`config.mk`:
```
export PLATFORM = asap7
export DESIGN_NAME = dce_sf_maint_ctrl_flat
export DESIGN_NICKNAME = d
export VERILOG_FILES = /design/src/rtl/dce_sf_maint_ctrl_if.sv /design/src/rtl/dce_sf_maint_ctrl.sv /design/src/flat_wrapper.sv
export SDC_FILE = /design/constraint.sdc
export NUM_CORES = 1
export LEC_CHECK = 0
export BUFFER_PORTS_ARGS = -buffer_cell BUFx4_ASAP7_75t_R
export CORE_UTILIZATION = 25
export CORNER = WC
export CTS_BUF_LIST = BUFx16f_ASAP7_75t_R
export DETAILED_ROUTE_END_ITERATION = 10
export RECOVER_POWER = 25
export SLEW_MARGIN = 20
export SYNTH_ARGS = -nofsm -noshare
export SYNTH_HDL_FRONTEND = slang
export SYNTH_SLANG_ARGS = --single-unit
```
`constraint.sdc`:
```
# times in ps, capacitances in fF
create_clock -name clk -period 620 [get_ports clk]
set_input_delay 124 -clock clk [delete_from_list [all_inputs] [get_ports clk]]
set_output_delay 124 -clock clk [all_outputs]
set_load 1 [all_outputs]
```
`src/rtl/dce_sf_maint_ctrl_if.sv`:
```
// Maintenance request channel from the snoop-filter maintenance sequencer to dirm,
// including the ATT address-compare result that gates flush-by-address.
interface dce_sf_maint_ctrl_if #(
  parameter int W_ADDR = 48,
  parameter int W_SET  = 10,
  parameter int W_WAY  = 3
);
  logic              maint_req_valid;
  logic              maint_req_ready;
  logic [1:0]        maint_req_op;
  logic [W_SET-1:0]  maint_req_set;
  logic [W_WAY-1:0]  maint_req_way;
  logic [W_ADDR-1:0] maint_req_address;
  logic              att_addr_hit;

  modport master (
    output maint_req_valid, maint_req_op, maint_req_set, maint_req_way, maint_req_address,
    input  maint_req_ready, att_addr_hit
  );

  modport slave (
    input  maint_req_valid, maint_req_op, maint_req_set, maint_req_way, maint_req_address,
    output maint_req_ready, att_addr_hit
  );
endinterface

```
`src/rtl/dce_sf_maint_ctrl.sv`:
```
// Snoop-filter maintenance sequencer: turns MntOp CSR writes into a stream of
// init/flush requests to the tag-filter directory and reports active/done/err.
module dce_sf_maint_ctrl #(
  parameter int N_SETS = 1024,
  parameter int N_WAYS = 8,
  parameter int W_ADDR = 48,
  parameter int W_SET  = 10,
  parameter int W_WAY  = 3
) (
  input  logic              clk,
  input  logic              resetn,
  input  logic              csr_op_valid,
  input  logic [3:0]        csr_op_code,
  input  logic [W_SET-1:0]  csr_op_index,
  input  logic [W_WAY-1:0]  csr_op_way,
  input  logic [W_ADDR-1:0] csr_op_addr,
  dce_sf_maint_ctrl_if.master mreq,
  output logic              mnt_op_actv,
  output logic              mnt_op_done,
  output logic              mnt_op_err
);

  typedef enum logic [2:0] {IDLE, SWEEP, SINGLE, ADDR_CHK, ISSUE_ADDR} state_e;

  state_e            state_q, state_d;
  logic [W_SET-1:0]  set_q, set_d;
  logic [W_WAY-1:0]  way_q, way_d;
  logic [1:0]        op_q, op_d;
  logic [W_ADDR-1:0] addr_q, addr_d;
  logic              done_q, done_d;
  logic              err_q, err_d;

  logic req_valid;
  logic xfer;
  logic last_set, last_way;
  logic idx_ok;

  always_comb begin
    req_valid = (state_q == SWEEP) || (state_q == SINGLE) || (state_q == ISSUE_ADDR);
    xfer      = req_valid && mreq.maint_req_ready;
    last_set  = (set_q == W_SET'(N_SETS - 1));
    last_way  = (way_q == W_WAY'(N_WAYS - 1));
    idx_ok    = (32'(csr_op_index) < N_SETS) && (32'(csr_op_way) < N_WAYS);

    state_d = state_q;
    set_d   = set_q;
    way_d   = way_q;
    op_d    = op_q;
    addr_d  = addr_q;
    done_d  = 1'b0;
    err_d   = 1'b0;

    case (state_q)
      IDLE: begin
        if (csr_op_valid) begin
          case (csr_op_code)
            4'd0, 4'd6: begin
              state_d = SWEEP;
              set_d   = '0;
              way_d   = '0;
              op_d    = (csr_op_code == 4'd6) ? 2'd1 : 2'd0;
            end
            4'd4: begin
              if (idx_ok) begin
                state_d = SINGLE;
                set_d   = csr_op_index;
                way_d   = csr_op_way;
                op_d    = 2'd1;
              end else begin
                err_d = 1'b1;
              end
            end
            4'd5: begin
              state_d = ADDR_CHK;
              addr_d  = csr_op_addr & ~W_ADDR'(6'h3f);
              op_d    = 2'd2;
            end
            default: err_d = 1'b1;
          endcase
        end
      end
      SWEEP: begin
        if (xfer) begin
          // Terminal (set,way) is compared explicitly so the counters never wrap.
          if (last_set && last_way) begin
            state_d = IDLE;
            done_d  = 1'b1;
          end else if (last_way) begin
            way_d = '0;
            set_d = set_q + 1'b1;
          end else begin
            way_d = way_q + 1'b1;
          end
        end
      end
      SINGLE, ISSUE_ADDR: begin
        if (xfer) begin
          state_d = IDLE;
          done_d  = 1'b1;
        end
      end
      ADDR_CHK: begin
        if (!mreq.att_addr_hit) state_d = ISSUE_ADDR;
      end
      default: state_d = IDLE;
    endcase

    if (state_q != IDLE && csr_op_valid) err_d = 1'b1;
  end

  always_ff @(posedge clk) begin
    if (!resetn) begin
      state_q <= IDLE;
      set_q   <= '0;
      way_q   <= '0;
      op_q    <= '0;
      addr_q  <= '0;
      done_q  <= 1'b0;
      err_q   <= 1'b0;
    end else begin
      state_q <= state_d;
      set_q   <= set_d;
      way_q   <= way_d;
      op_q    <= op_d;
      addr_q  <= addr_d;
      done_q  <= done_d;
      err_q   <= err_d;
    end
  end

  assign mreq.maint_req_valid   = req_valid;
  assign mreq.maint_req_op      = op_q;
  assign mreq.maint_req_set     = set_q;
  assign mreq.maint_req_way     = way_q;
  assign mreq.maint_req_address = addr_q;
  assign mnt_op_actv            = (state_q != IDLE);
  assign mnt_op_done            = done_q;
  assign mnt_op_err             = err_q;

endmodule
```
`src/flat_wrapper.sv`:
```
// flat-port wrapper written by rule: the top's interface ports become plain ports
module dce_sf_maint_ctrl_flat 
#(
  parameter int N_SETS = 1024,
  parameter int N_WAYS = 8,
  parameter int W_ADDR = 48,
  parameter int W_SET  = 10,
  parameter int W_WAY  = 3
)
  (clk, resetn, csr_op_valid, csr_op_code, csr_op_index, csr_op_way, csr_op_addr, mnt_op_actv, mnt_op_done, mnt_op_err, mreq_maint_req_valid, mreq_maint_req_op, mreq_maint_req_set, mreq_maint_req_way, mreq_maint_req_address, mreq_maint_req_ready, mreq_att_addr_hit);
  dce_sf_maint_ctrl_if #(.W_ADDR(W_ADDR), .W_SET(W_SET), .W_WAY(W_WAY)) mreq_i ();
  input  logic clk;
  input  logic resetn;
  input  logic csr_op_valid;
  input  logic [3:0] csr_op_code;
  input  logic [W_SET-1:0] csr_op_index;
  input  logic [W_WAY-1:0] csr_op_way;
  input  logic [W_ADDR-1:0] csr_op_addr;
  output logic mnt_op_actv;
  output logic mnt_op_done;
  output logic mnt_op_err;
  output wire logic [$bits(mreq_i.maint_req_valid)-1:0] mreq_maint_req_valid;
  output wire logic [$bits(mreq_i.maint_req_op)-1:0] mreq_maint_req_op;
  output wire logic [$bits(mreq_i.maint_req_set)-1:0] mreq_maint_req_set;
  output wire logic [$bits(mreq_i.maint_req_way)-1:0] mreq_maint_req_way;
  output wire logic [$bits(mreq_i.maint_req_address)-1:0] mreq_maint_req_address;
  input wire logic [$bits(mreq_i.maint_req_ready)-1:0] mreq_maint_req_ready;
  input wire logic [$bits(mreq_i.att_addr_hit)-1:0] mreq_att_addr_hit;
  assign mreq_maint_req_valid = mreq_i.maint_req_valid;
  assign mreq_maint_req_op = mreq_i.maint_req_op;
  assign mreq_maint_req_set = mreq_i.maint_req_set;
  assign mreq_maint_req_way = mreq_i.maint_req_way;
  assign mreq_maint_req_address = mreq_i.maint_req_address;
  assign mreq_i.maint_req_ready = mreq_maint_req_ready;
  assign mreq_i.att_addr_hit = mreq_att_addr_hit;
  dce_sf_maint_ctrl #(.N_SETS(N_SETS), .N_WAYS(N_WAYS), .W_ADDR(W_ADDR), .W_SET(W_SET), .W_WAY(W_WAY)) u_core (.clk(clk), .resetn(resetn), .csr_op_valid(csr_op_valid), .csr_op_code(csr_op_code), .csr_op_index(csr_op_index), .csr_op_way(csr_op_way), .csr_op_addr(csr_op_addr), .mreq(mreq_i), .mnt_op_actv(mnt_op_actv), .mnt_op_done(mnt_op_done), .mnt_op_err(mnt_op_err));
endmodule
```
`asap7_excerpts/config.mk`:
```
# From asap7/config.mk (excerpt)
# A value set with ?= is a default, which the design's own settings replace.
export DONT_USE_CELLS          = *x1p*_ASAP7* *xp*_ASAP7*
export DONT_USE_CELLS          += SDF* ICG*
export IO_PLACER_H             ?= M4
export IO_PLACER_V             ?= M5
export PLACE_DENSITY ?= 0.60
export MIN_ROUTING_LAYER       ?= M2
export MIN_CLK_ROUTING_LAYER   ?= M4
export MAX_ROUTING_LAYER       ?= M7
```
`asap7_excerpts/tech.lef`:
```
# From asap7/lef/asap7_tech_1x_201209.lef (excerpt)
LAYER M1
  TYPE ROUTING ;
  DIRECTION VERTICAL ;
  PITCH 0.036 ;
  WIDTH 0.018 ;
END M1
LAYER M2
  TYPE ROUTING ;
  DIRECTION HORIZONTAL ;
  WIDTH 0.018 ;
  PITCH 0.045 0.036 ;
END M2
LAYER M3
  TYPE ROUTING ;
  DIRECTION VERTICAL ;
  PITCH 0.036 ;
  WIDTH 0.018 ;
END M3
LAYER M4
  TYPE ROUTING ;
  DIRECTION HORIZONTAL ;
  PITCH 0.048 ;
  WIDTH 0.024 ;
END M4
LAYER M5
  TYPE ROUTING ;
  DIRECTION VERTICAL ;
  PITCH 0.048 ;
  WIDTH 0.024 ;
END M5
LAYER M6
  TYPE ROUTING ;
  DIRECTION HORIZONTAL ;
  PITCH 0.064 ;
  WIDTH 0.032 ;
END M6
LAYER M7
  TYPE ROUTING ;
  DIRECTION VERTICAL ;
  PITCH 0.064 ;
  WIDTH 0.032 ;
  TYPE ROUTING ;
  DIRECTION VERTICAL ;
END M7
# From asap7/lef/asap7sc7p5t_28_R_1x_220121a.lef (excerpt)
SITE asap7sc7p5t
  CLASS CORE ;
  SIZE 0.054 BY 0.270 ;
END asap7sc7p5t
```
`asap7_excerpts/setRC.tcl`:
```
# From asap7/setRC.tcl (excerpt)
# Resistance in kohm and capacitance in fF, per um of wire. Final timing uses extracted values instead.
set_layer_rc -layer M2 -resistance 4.62311E-02 -capacitance 1.84542E-01
set_layer_rc -layer M3 -resistance 3.63251E-02 -capacitance 1.53955E-01
set_layer_rc -layer M4 -resistance 2.03083E-02 -capacitance 1.89434E-01
set_layer_rc -layer M5 -resistance 1.93005E-02 -capacitance 1.71593E-01
set_layer_rc -layer M6 -resistance 1.18619E-02 -capacitance 1.76146E-01
set_layer_rc -layer M7 -resistance 1.25311E-02 -capacitance 1.47030E-01
set_wire_rc -signal -resistance 3.23151E-02 -capacitance 1.73323E-01
set_wire_rc -clock -resistance 5.13971E-02 -capacitance 1.44549E-01
```
`asap7_excerpts/cells.lib`:
```
/* Excerpt of the cell library that the flow read, with its values unchanged. It holds, for a
   selection of cell families, the type with the most total area after synthesis. It also covers
   part of the worst setup path after synthesis. Some of that path's arcs have their delay table, in
   full. Where several tables fit an arc's edges, the slowest sets its delay; tables that set no
   delay on this path are left out. All files have the units and conditions of the first. Everything
   else is left out. */
/* asap7/lib/NLDM/asap7sc7p5t_INVBUF_RVT_SS_nldm_220122.lib.gz */
library (asap7sc7p5t_INVBUF_RVT_SS_nldm_211120) {
  delay_model : table_lookup;
  capacitive_load_unit (1,ff);
  leakage_power_unit : "1pW";
  time_unit : "1ps";
  voltage_unit : "1V";
  nom_temperature : 100;
  nom_voltage : 0.63;
  operating_conditions (PVT_0P63V_100C) {
    process : 1;
    temperature : 100;
    voltage : 0.63;
  }
  lu_table_template (delay_template_7x7_x1) {
    variable_1 : input_net_transition;
    variable_2 : total_output_net_capacitance;
  }
  cell (BUFx2_ASAP7_75t_R) {
    area : 0.0729;
    leakage_power () {
      value : 1885.9;
    }
    pin (Y) {
      direction : output;
      function : "A";
      max_capacitance : 92.16;
    }
    pin (A) {
      direction : input;
      capacitance : 0.5065;
    }
  }
  cell (BUFx3_ASAP7_75t_R) {
    area : 0.08748;
    pin (Y) {
      direction : output;
      function : "A";
      max_capacitance : 92.16;
      timing () {
        related_pin : "A";
        timing_sense : positive_unate;
        timing_type : combinational;
        cell_fall (delay_template_7x7_x1) {
          index_1 ("5, 10, 20, 40, 80, 160, 320");
          index_2 ("1.44, 2.88, 5.76, 11.52, 23.04, 46.08, 92.16");
          values ( \
            "24.8193, 28.1881, 33.8516, 43.8214, 62.7618, 100.097, 174.548", \
            "26.432, 29.8185, 35.4588, 45.4512, 64.3912, 101.754, 176.216", \
            "30.0864, 33.4763, 39.1304, 49.1311, 68.0859, 105.434, 179.877", \
            "37.0392, 40.4033, 46.0787, 56.0753, 74.8951, 112.239, 186.67", \
            "47.6339, 51.3206, 57.2445, 67.4644, 86.3942, 123.388, 197.774", \
            "61.529, 65.5229, 72.0153, 82.5057, 101.724, 138.992, 212.794", \
            "79.2514, 83.8899, 91.0093, 102.165, 121.673, 158.937, 233.361" \
          );
        }
      }
    }
    pin (A) {
      direction : input;
      capacitance : 0.587707;
    }
  }
}
/* asap7/lib/NLDM/asap7sc7p5t_OA_RVT_SS_nldm_211120.lib.gz */
library (asap7sc7p5t_OA_RVT_SS_nldm_211120) {
  lu_table_template (delay_template_7x7_x1) {
    variable_1 : input_net_transition;
    variable_2 : total_output_net_capacitance;
  }
  cell (OA211x2_ASAP7_75t_R) {
    area : 0.11664;
    leakage_power () {
      value : 2244.72;
    }
    pin (Y) {
      direction : output;
      function : "(A1 * B * C) + (A2 * B * C)";
      max_capacitance : 92.16;
    }
    pin (A1) {
      direction : input;
      capacitance : 0.452518;
    }
    pin (A2) {
      direction : input;
      capacitance : 0.481403;
    }
    pin (B) {
      direction : input;
      capacitance : 0.364942;
    }
    pin (C) {
      direction : input;
      capacitance : 0.375156;
    }
  }
  cell (OA221x2_ASAP7_75t_R) {
    area : 0.23328;
    pin (Y) {
      direction : output;
      function : "(A1 * B1 * C) + (A1 * B2 * C) + (A2 * B1 * C) + (A2 * B2 * C)";
      max_capacitance : 92.16;
      timing () {
        related_pin : "B1";
        timing_sense : positive_unate;
        timing_type : combinational;
        when : "(A1 * !A2 * !B2 * C)";
        cell_fall (delay_template_7x7_x1) {
          index_1 ("5, 10, 20, 40, 80, 160, 320");
          index_2 ("1.44, 2.88, 5.76, 11.52, 23.04, 46.08, 92.16");
          values ( \
            "47.917, 53.9836, 63.6115, 79.6602, 108.75, 165.03, 276.865", \
            "49.1212, 55.1861, 64.7961, 80.8731, 109.957, 166.236, 278.077", \
            "51.4102, 57.4821, 67.0927, 83.1727, 112.26, 168.541, 280.384", \
            "56.0674, 62.1242, 71.7285, 87.8066, 116.909, 173.201, 285.04", \
            "65.6224, 71.7021, 81.3923, 97.5081, 126.659, 182.927, 294.776", \
            "80.2476, 86.7912, 97.0081, 113.58, 143.018, 199.334, 311.173", \
            "102.627, 109.763, 120.63, 137.956, 167.857, 224.558, 336.486" \
          );
        }
      }
    }
    pin (A1) {
      direction : input;
      capacitance : 0.803396;
    }
    pin (A2) {
      direction : input;
      capacitance : 0.862698;
    }
    pin (B1) {
      direction : input;
      capacitance : 0.78509;
    }
    pin (B2) {
      direction : input;
      capacitance : 0.84716;
    }
    pin (C) {
      direction : input;
      capacitance : 0.839372;
    }
  }
}
/* asap7/lib/NLDM/asap7sc7p5t_SEQ_RVT_SS_nldm_220123.lib */
library (asap7sc7p5t_SEQ_RVT_SS_nldm_220123) {
  cell (DFFHQNx1_ASAP7_75t_R) {
    area : 0.2916;
    leakage_power () {
      value : 3148.24;
    }
    pin (QN) {
      direction : output;
      function : "IQN";
      max_capacitance : 46.08;
    }
    pin (CLK) {
      direction : input;
      capacitance : 0.446638;
    }
    pin (D) {
      direction : input;
      capacitance : 0.524726;
    }
    ff (IQN,IQNN) {
      clocked_on : "CLK";
      next_state : "!D";
    }
  }
}
```
Use of the excerpt's cells after synthesis

Cells by type:

| library cell                  | number | area of all instances (µm²) |
|---|---|---|
| DFFHQNx1                      | 62     | 18.079 |
| OA211x2                       | 55     | 6.415 |
| BUFx2                         | 77     | 5.613 |
| OA221x2                       | 2      | 0.467 |
| BUFx3                         | 4      | 0.350 |
| types not in the excerpt (24) | 222    | 18.079 |
| total                         | 422    | 49.003 |

Worst setup path after synthesis, arc by arc

OpenSTA, ideal clock, no wires.

Path type: flip-flop to flip-flop
Launch clock arrival: 0.0 ps

Arc by arc:

| library cell | arc     | transitions | slew at the input (ps) | load capacitance (fF) | arc delay (ps) |
|---|---|---|---|---|---|
| DFFHQNx1     | CLK->QN | rise->fall  | 0.0                    | 2.98                  | 89.2 |
| OR5x1        | E->Y    | fall->fall  | 55.9                   | 3.37                  | 100.2 |
| OR4x1        | B->Y    | fall->fall  | 53.7                   | 3.26                  | 81.7 |
| OA221x2      | B1->Y   | fall->fall  | 48.3                   | 1.48                  | 58.2 |
| OR2x2        | B->Y    | fall->fall  | 21.7                   | 0.36                  | 35.4 |
| OA211x2      | B->Y    | fall->fall  | 12.4                   | 0.59                  | 51.4 |
| BUFx3        | A->Y    | fall->fall  | 20.1                   | 0.52                  | 28.0 |

Arrival: 444.1 ps
Data required time: 611.8 ps
Setup slack: 167.7 ps

==> metrics.yaml <==
outcome: "completed"
postCtsSetupBuffers: 0
powerDensity_nw_per_um2: 5484
skew_ps: 4.792
core_area_um2: 191.8
diodes: 0
final_hold_viol_count: 0
grt_max_degree: 64
finalCritPeriodShare_pct: 77.48
r2r_setup_slack_ps: 140
ios: 137
syn_to_final_growth_pct: 27.91
tightestPinTransition_ps: 167.8
h-tree-depth: 3
clock_latency_ps: 65
die_h_um: 16
synth-compound-area-share_pct: 23.62
synth_top_cell_by_area: "DFFHQNx1"
timing.max_slew.rel_slack_pct: 47.57
place_congestion: 0.5343
ys_async_sr_fraction_pct: 0
io_buffers: 124
fp.dieArea_um2: 256.0
cp.required_ps: 663
drc: 0
grt_pass1_wl_um: 1745
synth_ff_type: "DFFHQNx1"
row_count: 51
drive_gt1_share_pct: 56.24
clk_pin_slew_ps: 14
cp-start-kind: "register"
setup_violations: 0
wl_per_cell_um: 1.816
dpl.hpwl_um: 801.7
ant_nets: 0
routed_wl_um: 1073
syn_area_um2: 49.00
synth_common_cells: "77 x BUFx2, 71 x INVx1, 62 x DFFHQNx1"
yosysTopAreaCellShare_pct: 36.89
ir_drop_uv: 1366
start_util_pct: 25.54
cts_tree: "built"
power.leakage_nw: 987.2
critPathMaxStageDelay_ps: 106
multi_input_area_um2: 21.81
grt-ovfl-total: 0
finalPower_uw: 343.7
dr_total_vias: 3617
slew_viol_final: 0
final.setup.tns_ps: 0
track_usage_pct: 5.199
grt_pass1_vias: 3526
hold_buffers: 0
vias_per_cell: 6.120
avgSynthCellArea_um2: 0.1161
yosys.area_share.xor_xnor_pct: 1.964
yosys.area_share.simple_pct: 18.66
syn_inst: 422
drt_iter0_markers: 92
yosys.cell_types.count: 29
synth_area_leaders: "DFFHQNx1 37%, OA211x2 13%, BUFx2 11%"
max-cap-violations: 0
critPathSlowestCell: "OR5x1"
ys_seq_area_share_pct: 36.89
clock-sinks: 62
cp_max_fo: 11
fill_cells: 853
synth_fa_ha_area_share_pct: 0.2678
rsz0062_at_grt: "no"
die_w_um: 16
fin_crit_ps: 480.4
synth_comb_area_leader: "compound AO/OA/AOI/OAI gates"
dr.pass1.iters: 4
cp-end-kind: "register"
crit_arrival_ps: 523
path_cells: "OR5x1, OR2x2, OA31x2, NAND2x1, OA211x2"
cts_inserted_buffers: 9
clock_path_buffers: 2
max_freq_mhz: 2082
regArea_um2: 18.08
ys_ff_latch: 62
hold_class: "register to register"
synth_most_common_cell: "BUFx2"
layout.nets: 554
crit_type: "register to register"
synth_warnings: 1
cts_resized: 0
root_buffer: "BUFx16f"
-- area by class of cell --
cell class / instances / area share (%)
tie: 6 / 0.4187
multi-input combinational: 207 / 34.80
clock buffer: 10 / 5.117
timing repair buffer: 127 / 20.59
inverter: 71 / 4.978
clock inverter: 6 / 0.5117
tap: 102 / 4.745
sequential: 62 / 28.84
-- final timing paths --
kind / from / cells past startpoint / end
max: u_core.mreq.maint_req_set[0] / 5 / u_core.mreq.maint_req_set[7]
min: u_core.mreq.maint_req_set[9] / 1 / u_core.mreq.maint_req_set[9]
max reg2reg: u_core.mreq.maint_req_set[0] / 5 / u_core.mreq.maint_req_set[7]
min reg2reg: u_core.mreq.maint_req_set[9] / 1 / u_core.mreq.maint_req_set[9]
-- cell usage in the layout (no fill, tap or decap), types with 6 or more instances in the layout --
cell type  Yosys  layout
OR2x2         47      47
TIELOx1        1       6
AND2x2        14      14
DFFHQNx1      62      62
OA211x2       55      55
NAND2x1        9       9
BUFx16f        0      10
BUFx4          0     124
AND3x1        12      12
INVx1         71      72
AO21x1        19      19
AO32x1         8       8
-- critical path: cells and delay by family (launching register included) --
kind / cells / cell delay (ps)
AND/OR/NAND/NOR: 3 / 234
flip-flops: 1 / 98
AO/OA/AOI/OAI: 2 / 125
-- metal layers --
metal  track usage, %  vias up  part of all wire [%]  wire length (µm)
M1                  -     1454                     -                 -
M2              11.73     1873                    42               449
M3              9.292      220                    44               469
M4              2.631       70                   9.8               105
M5              1.915        0                   4.5                48
M6                  0        0                     0                 0
M7                  0        -                     0                 0
-- where the power goes --
| group | switching [mW] | total [mW] | internal, mW |
|---|---|---|---|
| Clock | 0.0420 | 0.130 | 0.0878 |
| Combinational | 0.0418 | 0.0964 | 0.0539 |
| Sequential | 0.00801 | 0.117 | 0.109 |
| Total | 0.0918 | 0.344 | 0.251 |
-- metrics by stage --
| stage | cells | setup WS [ps] | hold WS (ps) | instance area [µm²] | utilization (%) |
|---|---|---|---|---|---|
| finish | 591 | 139.6 | 99.45 | 62.68 | 32.67 |
| detailed placement | 575 | 129.5 | 97.83 | 59.15 | 30.83 |
| global route | 591 | 120.2 | 101.6 | 62.68 | 32.67 |
| global placement | 575 | 132.2 | 98.85 | 59.15 | 30.83 |
| floorplan | 427 | 167.7 | 91.59 | 49.22 | - |
| CTS | 591 | 139.9 | 100.2 | 62.68 | 32.67 |
-- state kept, by name, indices dropped and copies added, names as in the netlist --
name	flops
u_core.mnt_op_done	1
u_core.mnt_op_err	1
u_core.mreq.maint_req_address	42
u_core.mreq.maint_req_op	2
u_core.mreq.maint_req_set	10
u_core.mreq.maint_req_way	3
u_core.state_q	3
-- kinds of logic (layout without fill, tap and decap cells) --
logic type | count (synthesis) | after routing
other | 1 | 6
buffers and inverters | 152 | 214
xor gates and xnor gates | 6 | 6
AOI/OAI and AO/OA | 99 | 99
and+or+nand+nor | 101 | 101
DFF | 62 | 62
adders and majority gates | 1 | 1
(Power assumes the default switching activity.)
